[src/rtl/lsu_pkg.sv]
// Shared constants for the load/store unit: funct3 codes, FSM encoding and
// the byte-enable width.
package lsu_pkg;

    localparam logic [2:0] F3_B  = 3'b000;
    localparam logic [2:0] F3_H  = 3'b001;
    localparam logic [2:0] F3_W  = 3'b010;
    localparam logic [2:0] F3_BU = 3'b100;
    localparam logic [2:0] F3_HU = 3'b101;

    localparam int BE_W = 4;

    typedef enum logic [1:0] {
        S_IDLE = 2'd0,
        S_REQ  = 2'd1,
        S_WAIT = 2'd2,
        S_RESP = 2'd3
    } lsu_state_t;

endpackage

[src/rtl/lsu_align.sv]
// Byte-lane steering for the LSU: request-side enables/replication/legality
// and response-side load extension. LSU_MISALIGN_TRAP_EN enables misalign flagging.
module lsu_align
    import lsu_pkg::*;
(
    input  logic            we,
    input  logic [2:0]      funct3,
    input  logic [1:0]      lane,
    input  logic [31:0]     wdata,
    input  logic [2:0]      rd_funct3,
    input  logic [1:0]      rd_lane,
    input  logic [31:0]     rdata,
    output logic [BE_W-1:0] be,
    output logic [31:0]     wdata_rep,
    output logic [31:0]     rdata_ext,
    output logic            illegal,
    output logic            misalign
);

    logic [7:0]  byte_s;
    logic [15:0] half_s;

    // Request side: byte enables, store-data replication and funct3 legality
    always_comb begin
        be        = 4'b0000;
        wdata_rep = 32'h0000_0000;
        illegal   = 1'b0;
        if (we) begin
            case (funct3)
                F3_B: begin
                    be        = 4'b0001 << lane;
                    wdata_rep = {4{wdata[7:0]}};
                end
                F3_H: begin
                    be        = lane[1] ? 4'b1100 : 4'b0011;
                    wdata_rep = {2{wdata[15:0]}};
                end
                F3_W: begin
                    be        = 4'b1111;
                    wdata_rep = wdata;
                end
                default: illegal = 1'b1;
            endcase
        end else begin
            case (funct3)
                F3_B, F3_H, F3_W, F3_BU, F3_HU: be = 4'b1111;
                default: illegal = 1'b1;
            endcase
        end
    end

`ifdef LSU_MISALIGN_TRAP_EN
    // Misalignment is only reported for otherwise-legal encodings
    always_comb begin
        misalign = 1'b0;
        case (funct3)
            F3_H, F3_HU: misalign = lane[0] & ~illegal;
            F3_W:        misalign = (lane != 2'b00) & ~illegal;
            default:     misalign = 1'b0;
        endcase
    end
`else
    assign misalign = 1'b0;
`endif

    // Response side: pick the addressed byte/half of the raw word
    always_comb begin
        byte_s = 8'h00;
        case (rd_lane)
            2'b00:   byte_s = rdata[7:0];
            2'b01:   byte_s = rdata[15:8];
            2'b10:   byte_s = rdata[23:16];
            2'b11:   byte_s = rdata[31:24];
            default: byte_s = 8'h00;
        endcase
        half_s = rd_lane[1] ? rdata[31:16] : rdata[15:0];
    end

    // Response side: sign or zero extension by funct3
    always_comb begin
        rdata_ext = 32'h0000_0000;
        case (rd_funct3)
            F3_B:    rdata_ext = {{24{byte_s[7]}}, byte_s};
            F3_H:    rdata_ext = {{16{half_s[15]}}, half_s};
            F3_W:    rdata_ext = rdata;
            F3_BU:   rdata_ext = {24'h00_0000, byte_s};
            F3_HU:   rdata_ext = {16'h0000, half_s};
            default: rdata_ext = 32'h0000_0000;
        endcase
    end

endmodule

[src/rtl/lsu_mem_if.sv]
// RV32I load/store unit: request/grant/response handshake to data memory with
// timeout. Define LSU_MISALIGN_TRAP_EN to trap misaligned half/word accesses.
module lsu_mem_if
    import lsu_pkg::*;
#(
    parameter int TIMEOUT_CYCLES = 16
) (
    input  logic            clk,
    input  logic            rst_n,
    input  logic            req_valid,
    output logic            req_ready,
    input  logic            req_we,
    input  logic [2:0]      req_funct3,
    input  logic [31:0]     req_addr,
    input  logic [31:0]     req_wdata,
    output logic            rsp_valid,
    output logic [31:0]     rsp_rdata,
    output logic            rsp_err,
    output logic            rsp_misalign,
    output logic            busy,
    output logic            mem_req,
    input  logic            mem_gnt,
    output logic            mem_we,
    output logic [BE_W-1:0] mem_be,
    output logic [31:0]     mem_addr,
    output logic [31:0]     mem_wdata,
    input  logic            mem_rvalid,
    input  logic [31:0]     mem_rdata
);

    localparam int TW = $clog2(TIMEOUT_CYCLES + 1);

    lsu_state_t      state_r, state_s;
    logic            we_r;
    logic [2:0]      f3_r;
    logic [1:0]      lane_r;
    logic [TW-1:0]   tcnt_r;
    logic            tout_s;
    logic            bad_s;
    logic [BE_W-1:0] be_s;
    logic [31:0]     wdata_rep_s;
    logic [31:0]     rdata_ext_s;
    logic            illegal_s;
    logic            misalign_s;

    lsu_align u_align (
        .we        (req_we),
        .funct3    (req_funct3),
        .lane      (req_addr[1:0]),
        .wdata     (req_wdata),
        .rd_funct3 (f3_r),
        .rd_lane   (lane_r),
        .rdata     (mem_rdata),
        .be        (be_s),
        .wdata_rep (wdata_rep_s),
        .rdata_ext (rdata_ext_s),
        .illegal   (illegal_s),
        .misalign  (misalign_s)
    );

    // The counter value during the Nth cycle in REQ/WAIT is N-1, so the last
    // allowed cycle is the one where it reads TIMEOUT_CYCLES-1.
    assign tout_s = (tcnt_r == TW'(TIMEOUT_CYCLES - 1));
    assign bad_s  = illegal_s | misalign_s;

    // Next-state decode
    always_comb begin
        state_s = state_r;
        case (state_r)
            S_IDLE: begin
                if (req_valid) begin
                    state_s = bad_s ? S_RESP : S_REQ;
                end else begin
                    state_s = S_IDLE;
                end
            end
            S_REQ: begin
                if (tout_s) begin
                    state_s = S_RESP;
                end else if (mem_gnt) begin
                    state_s = S_WAIT;
                end else begin
                    state_s = S_REQ;
                end
            end
            S_WAIT: begin
                if (mem_rvalid || tout_s) begin
                    state_s = S_RESP;
                end else begin
                    state_s = S_WAIT;
                end
            end
            S_RESP:  state_s = S_IDLE;
            default: state_s = S_IDLE;
        endcase
    end

    // State, request latches, memory-side and response registers
    always_ff @(posedge clk or negedge rst_n) begin
        if (!rst_n) begin
            state_r      <= S_IDLE;
            req_ready    <= 1'b1;
            busy         <= 1'b0;
            we_r         <= 1'b0;
            f3_r         <= 3'b000;
            lane_r       <= 2'b00;
            tcnt_r       <= '0;
            mem_req      <= 1'b0;
            mem_we       <= 1'b0;
            mem_be       <= 4'b0000;
            mem_addr     <= 32'h0000_0000;
            mem_wdata    <= 32'h0000_0000;
            rsp_valid    <= 1'b0;
            rsp_err      <= 1'b0;
            rsp_misalign <= 1'b0;
            rsp_rdata    <= 32'h0000_0000;
        end else begin
            state_r      <= state_s;
            req_ready    <= (state_s == S_IDLE);
            busy         <= (state_s != S_IDLE);
            rsp_valid    <= 1'b0;
            rsp_err      <= 1'b0;
            rsp_misalign <= 1'b0;
            rsp_rdata    <= 32'h0000_0000;
            case (state_r)
                S_IDLE: begin
                    if (req_valid) begin
                        we_r      <= req_we;
                        f3_r      <= req_funct3;
                        lane_r    <= req_addr[1:0];
                        tcnt_r    <= '0;
                        mem_addr  <= {req_addr[31:2], 2'b00};
                        mem_wdata <= wdata_rep_s;
                        if (bad_s) begin
                            rsp_valid    <= 1'b1;
                            rsp_err      <= 1'b1;
                            rsp_misalign <= misalign_s;
                        end else begin
                            mem_req <= 1'b1;
                            mem_we  <= req_we;
                            mem_be  <= be_s;
                        end
                    end else begin
                        tcnt_r <= tcnt_r;
                    end
                end
                S_REQ: begin
                    tcnt_r <= tcnt_r + TW'(1);
                    if (tout_s || mem_gnt) begin
                        mem_req <= 1'b0;
                        mem_we  <= 1'b0;
                        mem_be  <= 4'b0000;
                        rsp_valid <= tout_s;
                        rsp_err   <= tout_s;
                    end else begin
                        mem_req <= 1'b1;
                    end
                end
                S_WAIT: begin
                    tcnt_r <= tcnt_r + TW'(1);
                    if (mem_rvalid) begin
                        rsp_valid <= 1'b1;
                        rsp_rdata <= we_r ? 32'h0000_0000 : rdata_ext_s;
                    end else if (tout_s) begin
                        rsp_valid <= 1'b1;
                        rsp_err   <= 1'b1;
                    end else begin
                        rsp_valid <= 1'b0;
                    end
                end
                S_RESP: begin
                    tcnt_r <= tcnt_r;
                end
                default: begin
                    tcnt_r <= '0;
                end
            endcase
        end
    end

endmodule
[config.mk]
export PLATFORM = asap7
export DESIGN_NAME = lsu_mem_if
export DESIGN_NICKNAME = d
export VERILOG_FILES = /design/src/rtl/lsu_pkg.sv /design/src/rtl/lsu_align.sv /design/src/rtl/lsu_mem_if.sv
export SDC_FILE = /design/constraint.sdc
export NUM_CORES = 1
export LEC_CHECK = 0
export BUFFER_PORTS_ARGS = -buffer_cell BUFx2_ASAP7_75t_R
export CAP_MARGIN = 25
export CELL_PAD_IN_SITES_DETAIL_PLACEMENT = 0
export CELL_PAD_IN_SITES_GLOBAL_PLACEMENT = 1
export CORE_AREA = 1 1 16 16.2
export CORNER = WC
export CTS_BUF_LIST = BUFx16f_ASAP7_75t_R
export DETAILED_ROUTE_END_ITERATION = 8
export DIE_AREA = 0 0 17 17.2
export PLACE_DENSITY_LB_ADDON = 0.1
export SYNTH_ARGS = -nofsm -noshare
export SYNTH_HDL_FRONTEND = slang
export SYNTH_SLANG_ARGS = --single-unit
[constraint.sdc]
# times in ps, capacitances in fF
create_clock -name clk -period 845 [get_ports clk]
set_input_delay 84.5 -clock clk [delete_from_list [all_inputs] [get_ports clk]]
set_output_delay 84.5 -clock clk [all_outputs]
set_load 0.5 [all_outputs]
[asap7_excerpts/config.mk]
# Some lines of asap7/config.mk
# The design's config.mk overrides what is set with ?=.
export DONT_USE_CELLS          = *x1p*_ASAP7* *xp*_ASAP7*
export DONT_USE_CELLS          += SDF* ICG*
export IO_PLACER_H             ?= M4
export IO_PLACER_V             ?= M5
export MIN_ROUTING_LAYER       ?= M2
export MIN_CLK_ROUTING_LAYER   ?= M4
export MAX_ROUTING_LAYER       ?= M7
[asap7_excerpts/tech.lef]
# Some lines of asap7/lef/asap7_tech_1x_201209.lef
LAYER M2
  TYPE ROUTING ;
  DIRECTION HORIZONTAL ;
  WIDTH 0.018 ;
  PITCH 0.045 0.036 ;
END M2
LAYER M3
  TYPE ROUTING ;
  DIRECTION VERTICAL ;
  PITCH 0.036 ;
  WIDTH 0.018 ;
END M3
LAYER M4
  TYPE ROUTING ;
  DIRECTION HORIZONTAL ;
  PITCH 0.048 ;
  WIDTH 0.024 ;
END M4
LAYER M5
  TYPE ROUTING ;
  DIRECTION VERTICAL ;
  PITCH 0.048 ;
  WIDTH 0.024 ;
END M5
LAYER M6
  TYPE ROUTING ;
  DIRECTION HORIZONTAL ;
  PITCH 0.064 ;
  WIDTH 0.032 ;
END M6
LAYER M7
  TYPE ROUTING ;
  DIRECTION VERTICAL ;
  PITCH 0.064 ;
  WIDTH 0.032 ;
  TYPE ROUTING ;
  DIRECTION VERTICAL ;
END M7
# Some lines of asap7/lef/asap7sc7p5t_28_R_1x_220121a.lef
SITE asap7sc7p5t
  CLASS CORE ;
  SIZE 0.054 BY 0.270 ;
END asap7sc7p5t
[asap7_excerpts/setRC.tcl]
# Some lines of asap7/setRC.tcl
# Resistance in kohm and capacitance in fF, per um of wire. Final timing uses extracted values instead.
set_layer_rc -layer M2 -resistance 4.62311E-02 -capacitance 1.84542E-01
set_layer_rc -layer M3 -resistance 3.63251E-02 -capacitance 1.53955E-01
set_layer_rc -layer M4 -resistance 2.03083E-02 -capacitance 1.89434E-01
set_layer_rc -layer M5 -resistance 1.93005E-02 -capacitance 1.71593E-01
set_layer_rc -layer M6 -resistance 1.18619E-02 -capacitance 1.76146E-01
set_layer_rc -layer M7 -resistance 1.25311E-02 -capacitance 1.47030E-01
set_wire_rc -signal -resistance 3.23151E-02 -capacitance 1.73323E-01
set_wire_rc -clock -resistance 5.13971E-02 -capacitance 1.44549E-01
[asap7_excerpts/cells.lib]
/* Parts of the Liberty data used for synthesis and timing (excerpt, values as in the source).
   Cells: for some kinds of gate, the type with the most instances after synthesis of the first run.
   Some cells of the worst setup path after layout of the first run are included. Delay tables are
   given for some arcs of that path, cut to the rows and columns near its slews and loads. Where
   several tables fit an arc's edges, the slowest sets its delay; tables that set no delay on this
   path are left out. All files have the units and conditions of the first. Other cells, attributes
   and tables are omitted. */
/* asap7/lib/NLDM/asap7sc7p5t_AO_RVT_SS_nldm_211120.lib.gz */
library (asap7sc7p5t_AO_RVT_SS_nldm_211120) {
  delay_model : table_lookup;
  capacitive_load_unit (1,ff);
  leakage_power_unit : "1pW";
  time_unit : "1ps";
  voltage_unit : "1V";
  nom_temperature : 100;
  nom_voltage : 0.63;
  operating_conditions (PVT_0P63V_100C) {
    process : 1;
    temperature : 100;
    voltage : 0.63;
  }
  lu_table_template (delay_template_7x7_x1) {
    variable_1 : input_net_transition;
    variable_2 : total_output_net_capacitance;
  }
  cell (AO21x1_ASAP7_75t_R) {
    area : 0.08748;
    leakage_power () {
      value : 1595.57;
    }
    pin (Y) {
      direction : output;
      function : "(A1 * A2) + (B)";
      max_capacitance : 46.08;
    }
    pin (A1) {
      direction : input;
      capacitance : 0.514506;
    }
    pin (A2) {
      direction : input;
      capacitance : 0.528252;
    }
    pin (B) {
      direction : input;
      capacitance : 0.529141;
    }
  }
  cell (AO221x1_ASAP7_75t_R) {
    area : 0.1458;
    pin (Y) {
      direction : output;
      function : "(A1 * A2) + (B1 * B2) + (C)";
      max_capacitance : 46.08;
      timing () {
        related_pin : "A1";
        timing_sense : positive_unate;
        timing_type : combinational;
        when : "(A2 * !B1 * !B2 * !C)";
        cell_rise (delay_template_7x7_x1) {
          index_1 ("20, 40");
          index_2 ("0.72, 1.44");
          values ( \
            "42.1959, 48.0858", \
            "49.2678, 55.0768" \
          );
        }
      }
    }
    pin (A1) {
      direction : input;
      capacitance : 0.437155;
    }
    pin (A2) {
      direction : input;
      capacitance : 0.404668;
    }
    pin (B1) {
      direction : input;
      capacitance : 0.483656;
    }
    pin (B2) {
      direction : input;
      capacitance : 0.451061;
    }
    pin (C) {
      direction : input;
      capacitance : 0.447895;
    }
  }
}
/* asap7/lib/NLDM/asap7sc7p5t_INVBUF_RVT_SS_nldm_220122.lib.gz */
library (asap7sc7p5t_INVBUF_RVT_SS_nldm_211120) {
  cell (INVx1_ASAP7_75t_R) {
    area : 0.04374;
    leakage_power () {
      value : 707.158;
    }
    pin (Y) {
      direction : output;
      function : "!A";
      max_capacitance : 46.08;
    }
    pin (A) {
      direction : input;
      capacitance : 0.578766;
    }
  }
}
/* asap7/lib/NLDM/asap7sc7p5t_SEQ_RVT_SS_nldm_220123.lib */
library (asap7sc7p5t_SEQ_RVT_SS_nldm_220123) {
  lu_table_template (delay_template_7x7) {
    variable_1 : input_net_transition;
    variable_2 : total_output_net_capacitance;
  }
  cell (DFFASRHQNx1_ASAP7_75t_R) {
    area : 0.37908;
    leakage_power () {
      value : 4004.39;
    }
    pin (QN) {
      direction : output;
      function : "IQN";
      max_capacitance : 46.08;
      timing () {
        related_pin : "CLK";
        timing_sense : non_unate;
        timing_type : rising_edge;
        cell_rise (delay_template_7x7) {
          index_1 ("10, 20");
          index_2 ("5.76, 11.52");
          values ( \
            "121.191, 159.987", \
            "124.919, 163.711" \
          );
        }
      }
    }
    pin (CLK) {
      direction : input;
      capacitance : 0.433982;
    }
    pin (D) {
      direction : input;
      capacitance : 0.527811;
    }
    pin (RESETN) {
      direction : input;
      capacitance : 0.704025;
    }
    pin (SETN) {
      direction : input;
      capacitance : 1.02641;
    }
    ff (IQN,IQNN) {
      clear : "!SETN";
      clocked_on : "CLK";
      next_state : "!D";
      preset : "!RESETN";
    }
  }
}
/* asap7/lib/NLDM/asap7sc7p5t_SIMPLE_RVT_SS_nldm_211120.lib.gz */
library (asap7sc7p5t_SIMPLE_RVT_SS_nldm_211120) {
  lu_table_template (delay_template_7x7_x1) {
    variable_1 : input_net_transition;
    variable_2 : total_output_net_capacitance;
  }
  cell (AND2x2_ASAP7_75t_R) {
    area : 0.08748;
    leakage_power () {
      value : 2258.46;
    }
    pin (Y) {
      direction : output;
      function : "(A * B)";
      max_capacitance : 92.16;
      timing () {
        related_pin : "A";
        timing_sense : positive_unate;
        timing_type : combinational;
        cell_rise (delay_template_7x7_x1) {
          index_1 ("80, 160, 320");
          index_2 ("1.44, 2.88");
          values ( \
            "44.7784, 50.621", \
            "55.4536, 61.563", \
            "69.5772, 76.2501" \
          );
        }
      }
    }
    pin (A) {
      direction : input;
      capacitance : 0.447496;
    }
    pin (B) {
      direction : input;
      capacitance : 0.490388;
    }
  }
  cell (AND3x1_ASAP7_75t_R) {
    area : 0.08748;
    pin (Y) {
      direction : output;
      function : "(A * B * C)";
      max_capacitance : 46.08;
      timing () {
        related_pin : "C";
        timing_sense : positive_unate;
        timing_type : combinational;
        cell_rise (delay_template_7x7_x1) {
          index_1 ("160, 320");
          index_2 ("5.76, 11.52, 23.04, 46.08");
          values ( \
            "93.0475, 130.483, 204.179, 351.303", \
            "107.824, 145.312, 219.354, 366.719" \
          );
        }
      }
    }
    pin (A) {
      direction : input;
      capacitance : 0.548668;
    }
    pin (B) {
      direction : input;
      capacitance : 0.511133;
    }
    pin (C) {
      direction : input;
      capacitance : 0.510343;
    }
  }
}
# The excerpt's cells in the synthesized netlist of the first run
# synth_cells_by_type
cell	count	total_area_um2
DFFASRHQNx1	117	44.352
INVx1	117	5.118
AND2x2	85	7.436
AO21x1	61	5.336
AO221x1	12	1.750
AND3x1	4	0.350
other types (30)	212	23.343
all cells	608	87.684

# Slew, load and delay along the final worst setup path of the first run
# Extracted parasitics: loads include the wires, and delays are computed at the effective capacitance, not at the whole load.
# layout_launch
path_type	register -> register
launch_clk_at_ps	80.1
# layout_path_arcs
cell	pins	edges	input_wire_delay_ps	input_slew_ps	load_cap_fF	arc_delay_ps	out_arrival_ps
DFFASRHQNx1	CLK->QN	rise->rise	0.0	15.5	7.04	131.6	211.7
AND3x4	B->Y	rise->rise	0.2	121.3	42.42	124.5	336.5
AND3x1	C->Y	rise->rise	5.5	178.2	14.48	148.5	490.5
AND2x2	A->Y	rise->rise	1.1	225.0	2.72	66.7	558.2
AO221x1	A1->Y	rise->rise	0.3	32.3	0.67	46.1	604.6
# layout_path_end
arrival_time_ps	604.7
required_ps	889.2
slack_ps	284.5

==> results of run 1 <==
==> placed cells by master, fill, tap and decap left out, drive strengths merged <==
| master | netlist | routed |
|---|---|---|
| OA21 | 42 | 42 |
| TIEHI | 1 | 117 |
| DFFASRHQN | 117 | 117 |
| TIELO | 1 | 3 |
| AO221 | 12 | 12 |
| AND4 | 3 | 3 |
| AO32 | 18 | 18 |
| AO21 | 61 | 61 |
| AND2 | 88 | 88 |
| XNOR2 | 1 | 1 |
| INV | 119 | 133 |
| BUF | 47 | 228 |
| OR4 | 1 | 1 |
| OAI22 | 10 | 10 |
| AO211 | 2 | 2 |
| AND5 | 1 | 1 |
| AO22 | 28 | 28 |
| NAND2 | 9 | 9 |
| OR2 | 4 | 4 |
| AOI22 | 10 | 10 |
| OAI21 | 6 | 6 |
| XOR2 | 1 | 1 |
| OR3 | 6 | 6 |
| NOR2 | 6 | 6 |
| AND3 | 5 | 5 |
| OA211 | 8 | 8 |
| NAND3 | 1 | 1 |
==> registers in the layout, indices dropped and copies added (netlist names) <==
register   count
mem_addr      30
req_ready      1
rsp_valid      1
state_r        2
mem_wdata     32
tcnt_r         5
we_r           1
rsp_err        1
mem_we         1
lane_r         2
mem_be         4
mem_req        1
rsp_rdata     32
busy           1
f3_r           3
==> how the worst min path moves through the flow <==
stage	start	to	slack (ps)	cells past startpoint
2_1_floorplan	rst_n	req_ready	42	0
3_3_place_gp	mem_wdata[23]	mem_wdata[23]	83	1
3_5_place_dp	mem_wdata[19]	mem_wdata[19]	83	1
4_1_cts	req_wdata[26]	mem_wdata[26]	30	3
5_1_grt	rst_n	mem_addr[12]	31	1
6_report	rst_n	mem_addr[12]	26	1
==> kinds of logic (layout without fill, tap and decap cells) <==
kind of cell | after synthesis | in the layout | share of synthesized area
other cells | 2 | 120 | 0.000998
buf+inv | 166 | 361 | 0.103
simple gates | 124 | 124 | 0.132
compound gates | 197 | 197 | 0.254
xor+xnor | 2 | 2 | 0.00366
flops | 117 | 117 | 0.506
==> stage by stage <==
step	area (µm²)	hold slack, ps
after detailed placement	108	82.7
after global placement	108	83.4
after global routing	114	30.9
after CTS	114	29.8
final	114	26.1
after floorplan	92.8	41.7
==> metal layers <==
metal / part of all wire / wire length, µm / vias to the layer above
M7: 0 / 0 / -
M6: 0 / 0 / 0
M5: 0.053 / 113 / 0
M4: 0.11 / 245 / 128
M3: 0.46 / 997 / 445
M2: 0.37 / 794 / 3618
M1: - / - / 2486
==> report_power, final <==
part	switching, mW	internal (mW)	leakage (nW)
combinational	0.108	0.122	829
sequential	0.0287	0.167	242
clock	0.0609	0.111	133
==> critical path, delay by kind of cell, from the launching register on <==
family | cells | cell delay (ps)
AND/OR/NAND/NOR | 3 | 340
AO/OA/AOI/OAI | 1 | 46
flip-flops | 1 | 132
==> layout make-up <==
type	count	area [µm²]
well taps	112	3.27
multi-input cells	323	34.2
inverters	119	5.23
tie cells	120	5.25
clock buffers	17	5.45
fillers	1278	112
repair buffers	211	15.5
flip-flops and latches	117	44.4
clock inverters	14	0.933
==> metrics.cfg, run 1 <==
[floorplan]
design.core.area_um2=226
fp.dieW_um=17
pin_count=212
dieArea_um2=292
initial_core_util=0.388
die_h_um=17.2
rows=56

[final_layout]
fin_util=0.505
final_nets=1014
area_growth_pct=30.2
layoutNonFillerInstCount=1033
n_antenna_cell=0
drive_above_1_share=0.439

[sta]
setup_viol=0
tightest_slew_ps=225
fin_setup_tns_ps=0
rsz0062_at_grt=false
setup_slack_ps=285
slew_violations=0
slew_headroom=0.295
report.final.hold_viol_count=0
post-route-min-period_ps=560
fin_worst_skew_ps=6.16
fmax_mhz=1780
post-route-period-util=0.663

[power_and_ir_drop]
power_density_nw_per_um2=5250
leakagePower_nw=1200
ir_drop_v=0.00226
power.total_uw=600

[setup_path]
slowest_delay_ps=149
regToRegSetupSlack_ps=285
r2r_cells=4
worstPathRequired_ps=889
critical_path_class=reg2reg
critical_path.cell_chain=AND3x4 -> AND3x1 -> AND2x2 -> AO221x1
timing.rr.start=state_r[0]
crit_arrival_ps=605
r2r-end=mem_be[2]
cp-startpoint=state_r[0]
endpoint=mem_be[2]
cp_max_fo=52
endpoint_kind=register
cp_slowest_cell=AND3x1
startpoint_type=register

[grt]
grt_pass1_wl_mm=3.32
grt_pass1_vias=6482
m3_usage=0.173
grtUsageTotal=0.0899
grt_max_degree=66
gr-max-usage-layer=M2
grtUsagem4=0.0392
m2_usage=0.197
grt_overflow_total=0

[placement]
dpl.cell_count=1002
gp_congestion=0.560
port_buffers=208
dp_hpwl_mm=1.62
dp_slack_ps=287

[logic_synthesis]
ys_top_cells_by_area=DFFASRHQNx1 51%, AND2x2 8.5%, AO21x1 6.1%
synth_cells=608
synth_cell_type_count=36
yosys.area.top_type=DFFASRHQNx1
ys_seq_elements=117
netlist_area_um2=87.7
yosysWarnings=1
syn_area_per_cell_um2=0.144
synth_common_cells=117 x DFFASRHQNx1, 117 x INVx1, 85 x AND2x2, 61 x AO21x1, 42 x OA21x2
synth.top_cell.area_share=0.506
synth_flop_cell=DFFASRHQNx1
synthArstFlopShare=1.00
seq_area_frac_synth=0.506

[cts]
numCtsBuffers=17
clock-sinks=117
cts_hold_buf=0
clockBufferDepth=2
cts_tree=done
cts_setup_buffers=0
clk_latency_ps=80
post_cts_resized=0
cts.clk_slew.worst_paths_ps=15
root_buffer=BUFx16f
htree_levels=4

[drt]
drc=0
drtPass1Iterations=3
routed_via_density=6.46
num_vias=6677
drt_iter0_drc=150
wl_per_cell_um=2.08
drtAntennaViolNets=0
wl_mm=2.15

[flow_run]
max_cap_violations=0

[run_status]
status=finished, final reports clean

[hold_path]
hold_class=in2async

Power figures use the tool's default switching activity.
==> run 2, diff against run 1 <==
--- a/config.mk
+++ b/config.mk
@@ -9,11 +9,11 @@
 export CAP_MARGIN = 25
 export CELL_PAD_IN_SITES_DETAIL_PLACEMENT = 0
 export CELL_PAD_IN_SITES_GLOBAL_PLACEMENT = 1
-export CORE_AREA = 1 1 16 16.2
+export CORE_AREA = 1 1 16.5 16.7
 export CORNER = WC
 export CTS_BUF_LIST = BUFx16f_ASAP7_75t_R
 export DETAILED_ROUTE_END_ITERATION = 8
-export DIE_AREA = 0 0 17 17.2
+export DIE_AREA = 0 0 17.5 17.7
 export PLACE_DENSITY_LB_ADDON = 0.1
 export SYNTH_ARGS = -nofsm -noshare
 export SYNTH_HDL_FRONTEND = slang
==> constraint.sdc (replaced) <==
# times in ps, capacitances in fF
create_clock -name clk -period 480 [get_ports clk]
set_input_delay 48 -clock clk [delete_from_list [all_inputs] [get_ports clk]]
set_output_delay 48 -clock clk [all_outputs]
set_load 0.5 [all_outputs]
==> metrics.cfg, run 2 (synthesized netlist as in run 1, its figures left out) <==
[final_layout]
drive_above_1_share=0.450  ; +0.0116
n_antenna_cell=0  ; unchanged
nFillCells=1311  ; +2.6%
fin_util=0.489  ; -0.0162
final_nets=1036  ; +2.2%
layoutNonFillerInstCount=1058  ; +2.4%
seqCellArea_um2=44.4  ; unchanged
multiInputGateArea_um2=34.2  ; unchanged
final_cell_mix=227 x BUFx2, 119 x INVx1, 117 x DFFASRHQNx1, 117 x TIEHIx1, 85 x AND2x2
layout_commonest_cell=BUFx2
area_growth_pct=32.4
top_regs=mem_wdata (32), rsp_rdata (32), mem_addr (30)
final_area_um2=116  ; +1.7%

[grt]
grtUsageTotal=0.0872  ; -0.00267
grt_pass1_wl_mm=3.47  ; +4.5%
gr-max-usage-layer=M2
m2_usage=0.195  ; -0.00199
m3_usage=0.166  ; -0.00683
grt_pass1_vias=6565  ; +1.3%
grt_overflow_total=0  ; unchanged
grt_max_degree=71  ; +7.6%
grtUsagem4=0.0369  ; -0.00223

[setup_path]
crit_arrival_ps=458  ; -146 ps
cp_slowest_cell=DFFASRHQNx1
critical_path.cell_chain=AND3x4 -> BUFx3 -> AND2x2 -> AO21x1
worstPathRequired_ps=525  ; -365 ps
path_buf_inv=1  ; +1
critical_path_class=reg2reg
startpoint_type=register
cp_max_fo=37  ; -29%
slowest_delay_ps=133  ; -16 ps
path_delay_family=flip-flops
endpoint_kind=register

[sta]
fin_setup_tns_ps=0  ; unchanged
fmax_mhz=2420  ; +35%
fin_worst_skew_ps=6.32  ; +0.155 ps
post-route-min-period_ps=414  ; -147 ps
slew_headroom=0.278  ; -0.0177
setup_viol=0  ; unchanged
post-route-period-util=0.862  ; +0.199
tightest_slew_ps=231  ; +5.65 ps
slew_violations=0  ; unchanged
report.final.hold_viol_count=0  ; unchanged
rsz0062_at_grt=false

[placement]
place_area_um2=109  ; +0.99%
gp_congestion=0.560  ; +0.11%
dp_hpwl_mm=1.66  ; +2.7%
port_buffers=208  ; unchanged
dpl.cell_count=1016  ; +1.4%

[drt]
drtAntennaViolNets=0  ; unchanged
num_vias=6857  ; +2.7%
drc=0  ; unchanged
routed_via_density=6.48  ; +0.27%
drtPass1Iterations=4  ; +1
drt_iter0_drc=117  ; -22%
wl_mm=2.22  ; +3.0%
wl_per_cell_um=2.09  ; +0.59%

[cts]
root_buffer=BUFx16f
clockBufferDepth=2  ; unchanged
cts_setup_buffers=0  ; unchanged
post_cts_resized=0  ; unchanged
cts_tree=done
htree_levels=4  ; unchanged
numCtsBuffers=17  ; unchanged
clock-sinks=117  ; unchanged
clk_latency_ps=81  ; about the same
cts.clk_slew.worst_paths_ps=16  ; about the same

[power_and_ir_drop]
leakagePower_nw=1240  ; +2.6%
p_clk_frac=0.292  ; +0.004
internal_power_uw=713  ; +78%
pwr-share-seq=0.313  ; -0.014
power_density_nw_per_um2=9200  ; +75%
pwr-share-comb=0.395  ; +0.010
ir_drop_v=0.00350  ; +55%
power.total_mw=1.07  ; +78%
swShare=0.331  ; +0.00189
switching_power_uw=354  ; +79%

[floorplan]
die_h_um=17.7  ; +2.9%
pin_count=212  ; unchanged
rows=57  ; +1.8%
dieArea_um2=310  ; +5.9%
initial_core_util=0.369  ; -0.0188
fp.dieW_um=17.5  ; +2.9%
design.core.area_um2=238  ; +5.1%

[flow_run]
max_cap_violations=0  ; unchanged

[run_status]
status=finished, final reports clean

[hold_path]
hold_class=in2async

## run 2: changes by cell type in the layout (fill, tap and decap cells not counted), sizes merged
cell	previous run	this run
BUF	228	250
INV	133	134
## run 2: what timing repair did
item | CTS | global route
hold buffers | 10 | 0
hold endpoints to repair | 10 | 0
endpoints found under the setup margin | 0 | 0
## run 2: cell type report
class                           instances  share of cell area
Clock buffer                           17              0.0470
Timing Repair Buffer                  233               0.148
Tie cell                              120              0.0452
Multi-Input combinational cell        323               0.294
Sequential cell                       117               0.382
Inverter                              119              0.0451
Tap cell                              114              0.0286
Clock inverter                         15             0.00954
## run 2: power by group through the flow
stage | clock (mW) | combinational [mW] | sequential, mW
after floorplan | 0 | 0.323 | 0.327
after global placement | 0 | 0.418 | 0.337
after detailed placement | 0 | 0.422 | 0.338
after CTS | 0.315 | 0.426 | 0.335
after global routing | 0.325 | 0.448 | 0.339
final | 0.311 | 0.422 | 0.334
## run 2: final timing paths
path	slack (ps)	to	from	cells after the start
setup / recovery	66	mem_addr[26]	state_r[0]	4
hold / removal	6	mem_be[2]	rst_n	1
setup reg to reg	66	mem_addr[26]	state_r[0]	4
hold reg to reg	83	we_r	we_r	1
max in group asynchronous	313	mem_addr[3]	rst_n	2
min in group clk	7	mem_wdata[21]	req_wdata[5]	3
## run 2: per-stage QoR
step / hold WS, ps / worst slack [ps]
after global placement: 82.5 / 79.6
after CTS: 3.05 / 65.1
final: 5.72 / 66.3
after detailed placement: 82.8 / 76.1
after global routing: 3.51 / 50.7
after floorplan: 5.16 / 118
## run 2: routing by layer
| layer | part of all wire | wire (µm) |
|---|---|---|
| M2 | 0.37 | 824 |
| M3 | 0.47 | 1050 |
| M4 | 0.10 | 230 |
| M5 | 0.051 | 114 |
| M6 | 0 | 0 |
| M7 | 0 | 0 |
==> run 3, diff against run 2 <==
--- a/config.mk
+++ b/config.mk
@@ -15,6 +15,7 @@
 export DETAILED_ROUTE_END_ITERATION = 8
 export DIE_AREA = 0 0 17.5 17.7
 export PLACE_DENSITY_LB_ADDON = 0.1
+export REMOVE_ABC_BUFFERS = 1
 export SYNTH_ARGS = -nofsm -noshare
 export SYNTH_HDL_FRONTEND = slang
 export SYNTH_SLANG_ARGS = --single-unit
==> metrics.cfg, run 3 (synthesized netlist as in run 1, its figures left out) <==
[run_status]
status=finished, final reports clean

[placement]
dpl.cell_count=1015  ; -0.098%
gp_congestion=0.535  ; -4.4%
port_buffers=208  ; unchanged
dp_hpwl_mm=1.63  ; -1.6%

[cts]
cts_tree=done
cts.clk_slew.worst_paths_ps=16  ; about the same
numCtsBuffers=17  ; unchanged
root_buffer=BUFx16f
post_cts_resized=0  ; unchanged
clk_latency_ps=82  ; about the same
clockBufferDepth=2  ; unchanged
clock-sinks=117  ; unchanged
cts_setup_buffers=0  ; unchanged
cts_hold_buf=10  ; unchanged
htree_levels=4  ; unchanged

[final_layout]
n_antenna_cell=0  ; unchanged
layoutNonFillerInstCount=1057  ; -0.095%
final_cell_mix=227 x BUFx2, 117 x INVx1, 117 x DFFASRHQNx1, 117 x TIEHIx1, 85 x AND2x2
nFillCells=1343  ; +2.4%
drive_above_1_share=0.452  ; +0.00154
area_growth_pct=32.6
layout_commonest_cell=BUFx2
final_nets=1035  ; -0.097%
top_regs=mem_wdata (32), rsp_rdata (32), mem_addr (30)

[setup_path]
path_delay_family=simple AND/OR/NAND/NOR gates
r2r_cells=4  ; unchanged
crit_arrival_ps=481  ; +23 ps
critical_path.cell_chain=AND3x4 -> AND3x1 -> BUFx2 -> AO32x1
timing.rr.start=state_r[1]
r2r-end=mem_wdata[6]
cp_slowest_cell=DFFASRHQNx1
regToRegSetupSlack_ps=43  ; -23 ps
endpoint_kind=register
startpoint_type=register
cp_max_fo=22  ; -41%
path_buf_inv=1  ; unchanged
worstPathRequired_ps=524  ; about the same
critical_path_class=reg2reg
slowest_delay_ps=133  ; about the same

[hold_path]
whs_path_depth=3
hp-start=req_wdata[14]
hold_end=mem_wdata[14]
hold_class=in2reg

[floorplan]
fp.dieW_um=17.5  ; unchanged
dieArea_um2=310  ; unchanged
pin_count=212  ; unchanged
initial_core_util=0.369  ; unchanged
design.core.area_um2=238  ; unchanged
rows=57  ; unchanged
die_h_um=17.7  ; unchanged

[sta]
tightest_slew_ps=229  ; -2.07 ps
fin_worst_skew_ps=6.76  ; +0.442 ps
fmax_mhz=2290  ; -5.3%
whs_ps=4.19  ; -1.53 ps
rsz0062_at_grt=false
post-route-period-util=0.910  ; +0.0482
setup_viol=0  ; unchanged
report.final.hold_viol_count=0  ; unchanged
post-route-min-period_ps=437  ; +23.1 ps
fin_setup_tns_ps=0  ; unchanged
slew_headroom=0.284  ; +0.00648
slew_violations=0  ; unchanged

[power_and_ir_drop]
pwr-share-comb=0.389  ; -0.006
ir_drop_v=0.00359  ; +2.5%
internal_power_uw=716  ; +0.43%
power_density_nw_per_um2=9260  ; +0.72%
switching_power_uw=360  ; +1.6%
pwr-share-seq=0.313  ; about the same
swShare=0.334  ; +0.00255
p_clk_frac=0.298  ; +0.006
leakagePower_nw=1240  ; +0.34%

[drt]
routed_via_density=6.42  ; -0.90%
drtPass1Iterations=4  ; unchanged
wl_per_cell_um=2.06  ; -1.6%
drt_iter0_drc=127  ; +8.5%
drtAntennaViolNets=0  ; unchanged
wl_mm=2.18  ; -1.7%
drc=0  ; unchanged
num_vias=6789  ; -0.99%

[grt]
grt_max_degree=62  ; -13%
grt_overflow_total=0  ; unchanged
grt_pass1_wl_mm=3.42  ; -1.4%
grt_pass1_vias=6645  ; +1.2%
grtUsageTotal=0.0862  ; -0.000967

[flow_run]
max_cap_violations=0  ; unchanged

-- run 3: area by class of cell --
type / count / area, µm² / area share
Clock inverter: 15 / 1.31 / 0.0113
Multi-Input combinational cell: 323 / 34.2 / 0.294
Timing Repair Buffer: 232 / 17.1 / 0.147
Inverter: 119 / 5.23 / 0.0450
Tie cell: 120 / 5.25 / 0.0452
Tap cell: 114 / 3.32 / 0.0286
Sequential cell: 117 / 44.4 / 0.382
Clock buffer: 17 / 5.45 / 0.0469
-- run 3: power groups by stage --
stage / sequential, mW / combinational (mW) / clock (mW)
finish: 0.337 / 0.419 / 0.321
global route: 0.342 / 0.446 / 0.333
CTS: 0.337 / 0.424 / 0.324
detailed placement: 0.340 / 0.421 / 0
global placement: 0.339 / 0.417 / 0
floorplan: 0.340 / 0.279 / 0
-- run 3: how the worst max path moves through the flow --
stage,startpoint,endpoint,slack [ps],depth (start not counted)
floorplan,state_r[1],tcnt_r[1],-43,4
global placement,state_r[1],mem_wdata[2],61,4
detailed placement,state_r[1],mem_wdata[6],52,4
CTS,state_r[1],mem_wdata[6],45,4
global route,state_r[1],mem_wdata[6],24,4
finish,state_r[1],mem_wdata[6],43,4
-- run 3: routing by layer --
layer | up-vias | part of all wire | global-route usage | routed length [µm]
M7 | - | 0 | 0 | 0
M6 | 0 | 0 | 0 | 0
M5 | 6 | 0.062 | 0.0378 | 135
M4 | 132 | 0.10 | 0.0373 | 218
M3 | 418 | 0.46 | 0.164 | 1010
M2 | 3704 | 0.37 | 0.188 | 816
M1 | 2529 | - | - | -
-- run 3: worst reg2reg max path, stage delays in order (launching register included) --
cell         delay [ps]
DFFASRHQNx1         133
AND3x4               88
AND3x1               54
BUFx2                71
AO32x1               54
-- run 3: per-stage QoR --
| step | cell area [µm²] | util | worst slack (ps) | power, mW |
|---|---|---|---|---|
| 6_report | 116 | 0.489 | 43.1 | 1.08 |
| 5_1_grt | 116 | 0.489 | 24.0 | 1.12 |
| 4_1_cts | 116 | 0.489 | 44.6 | 1.09 |
| 3_5_place_dp | 109 | 0.457 | 51.7 | 0.761 |
| 3_3_place_gp | 109 | 0.457 | 60.7 | 0.756 |
| 2_1_floorplan | 89.0 | - | -43.3 | 0.619 |
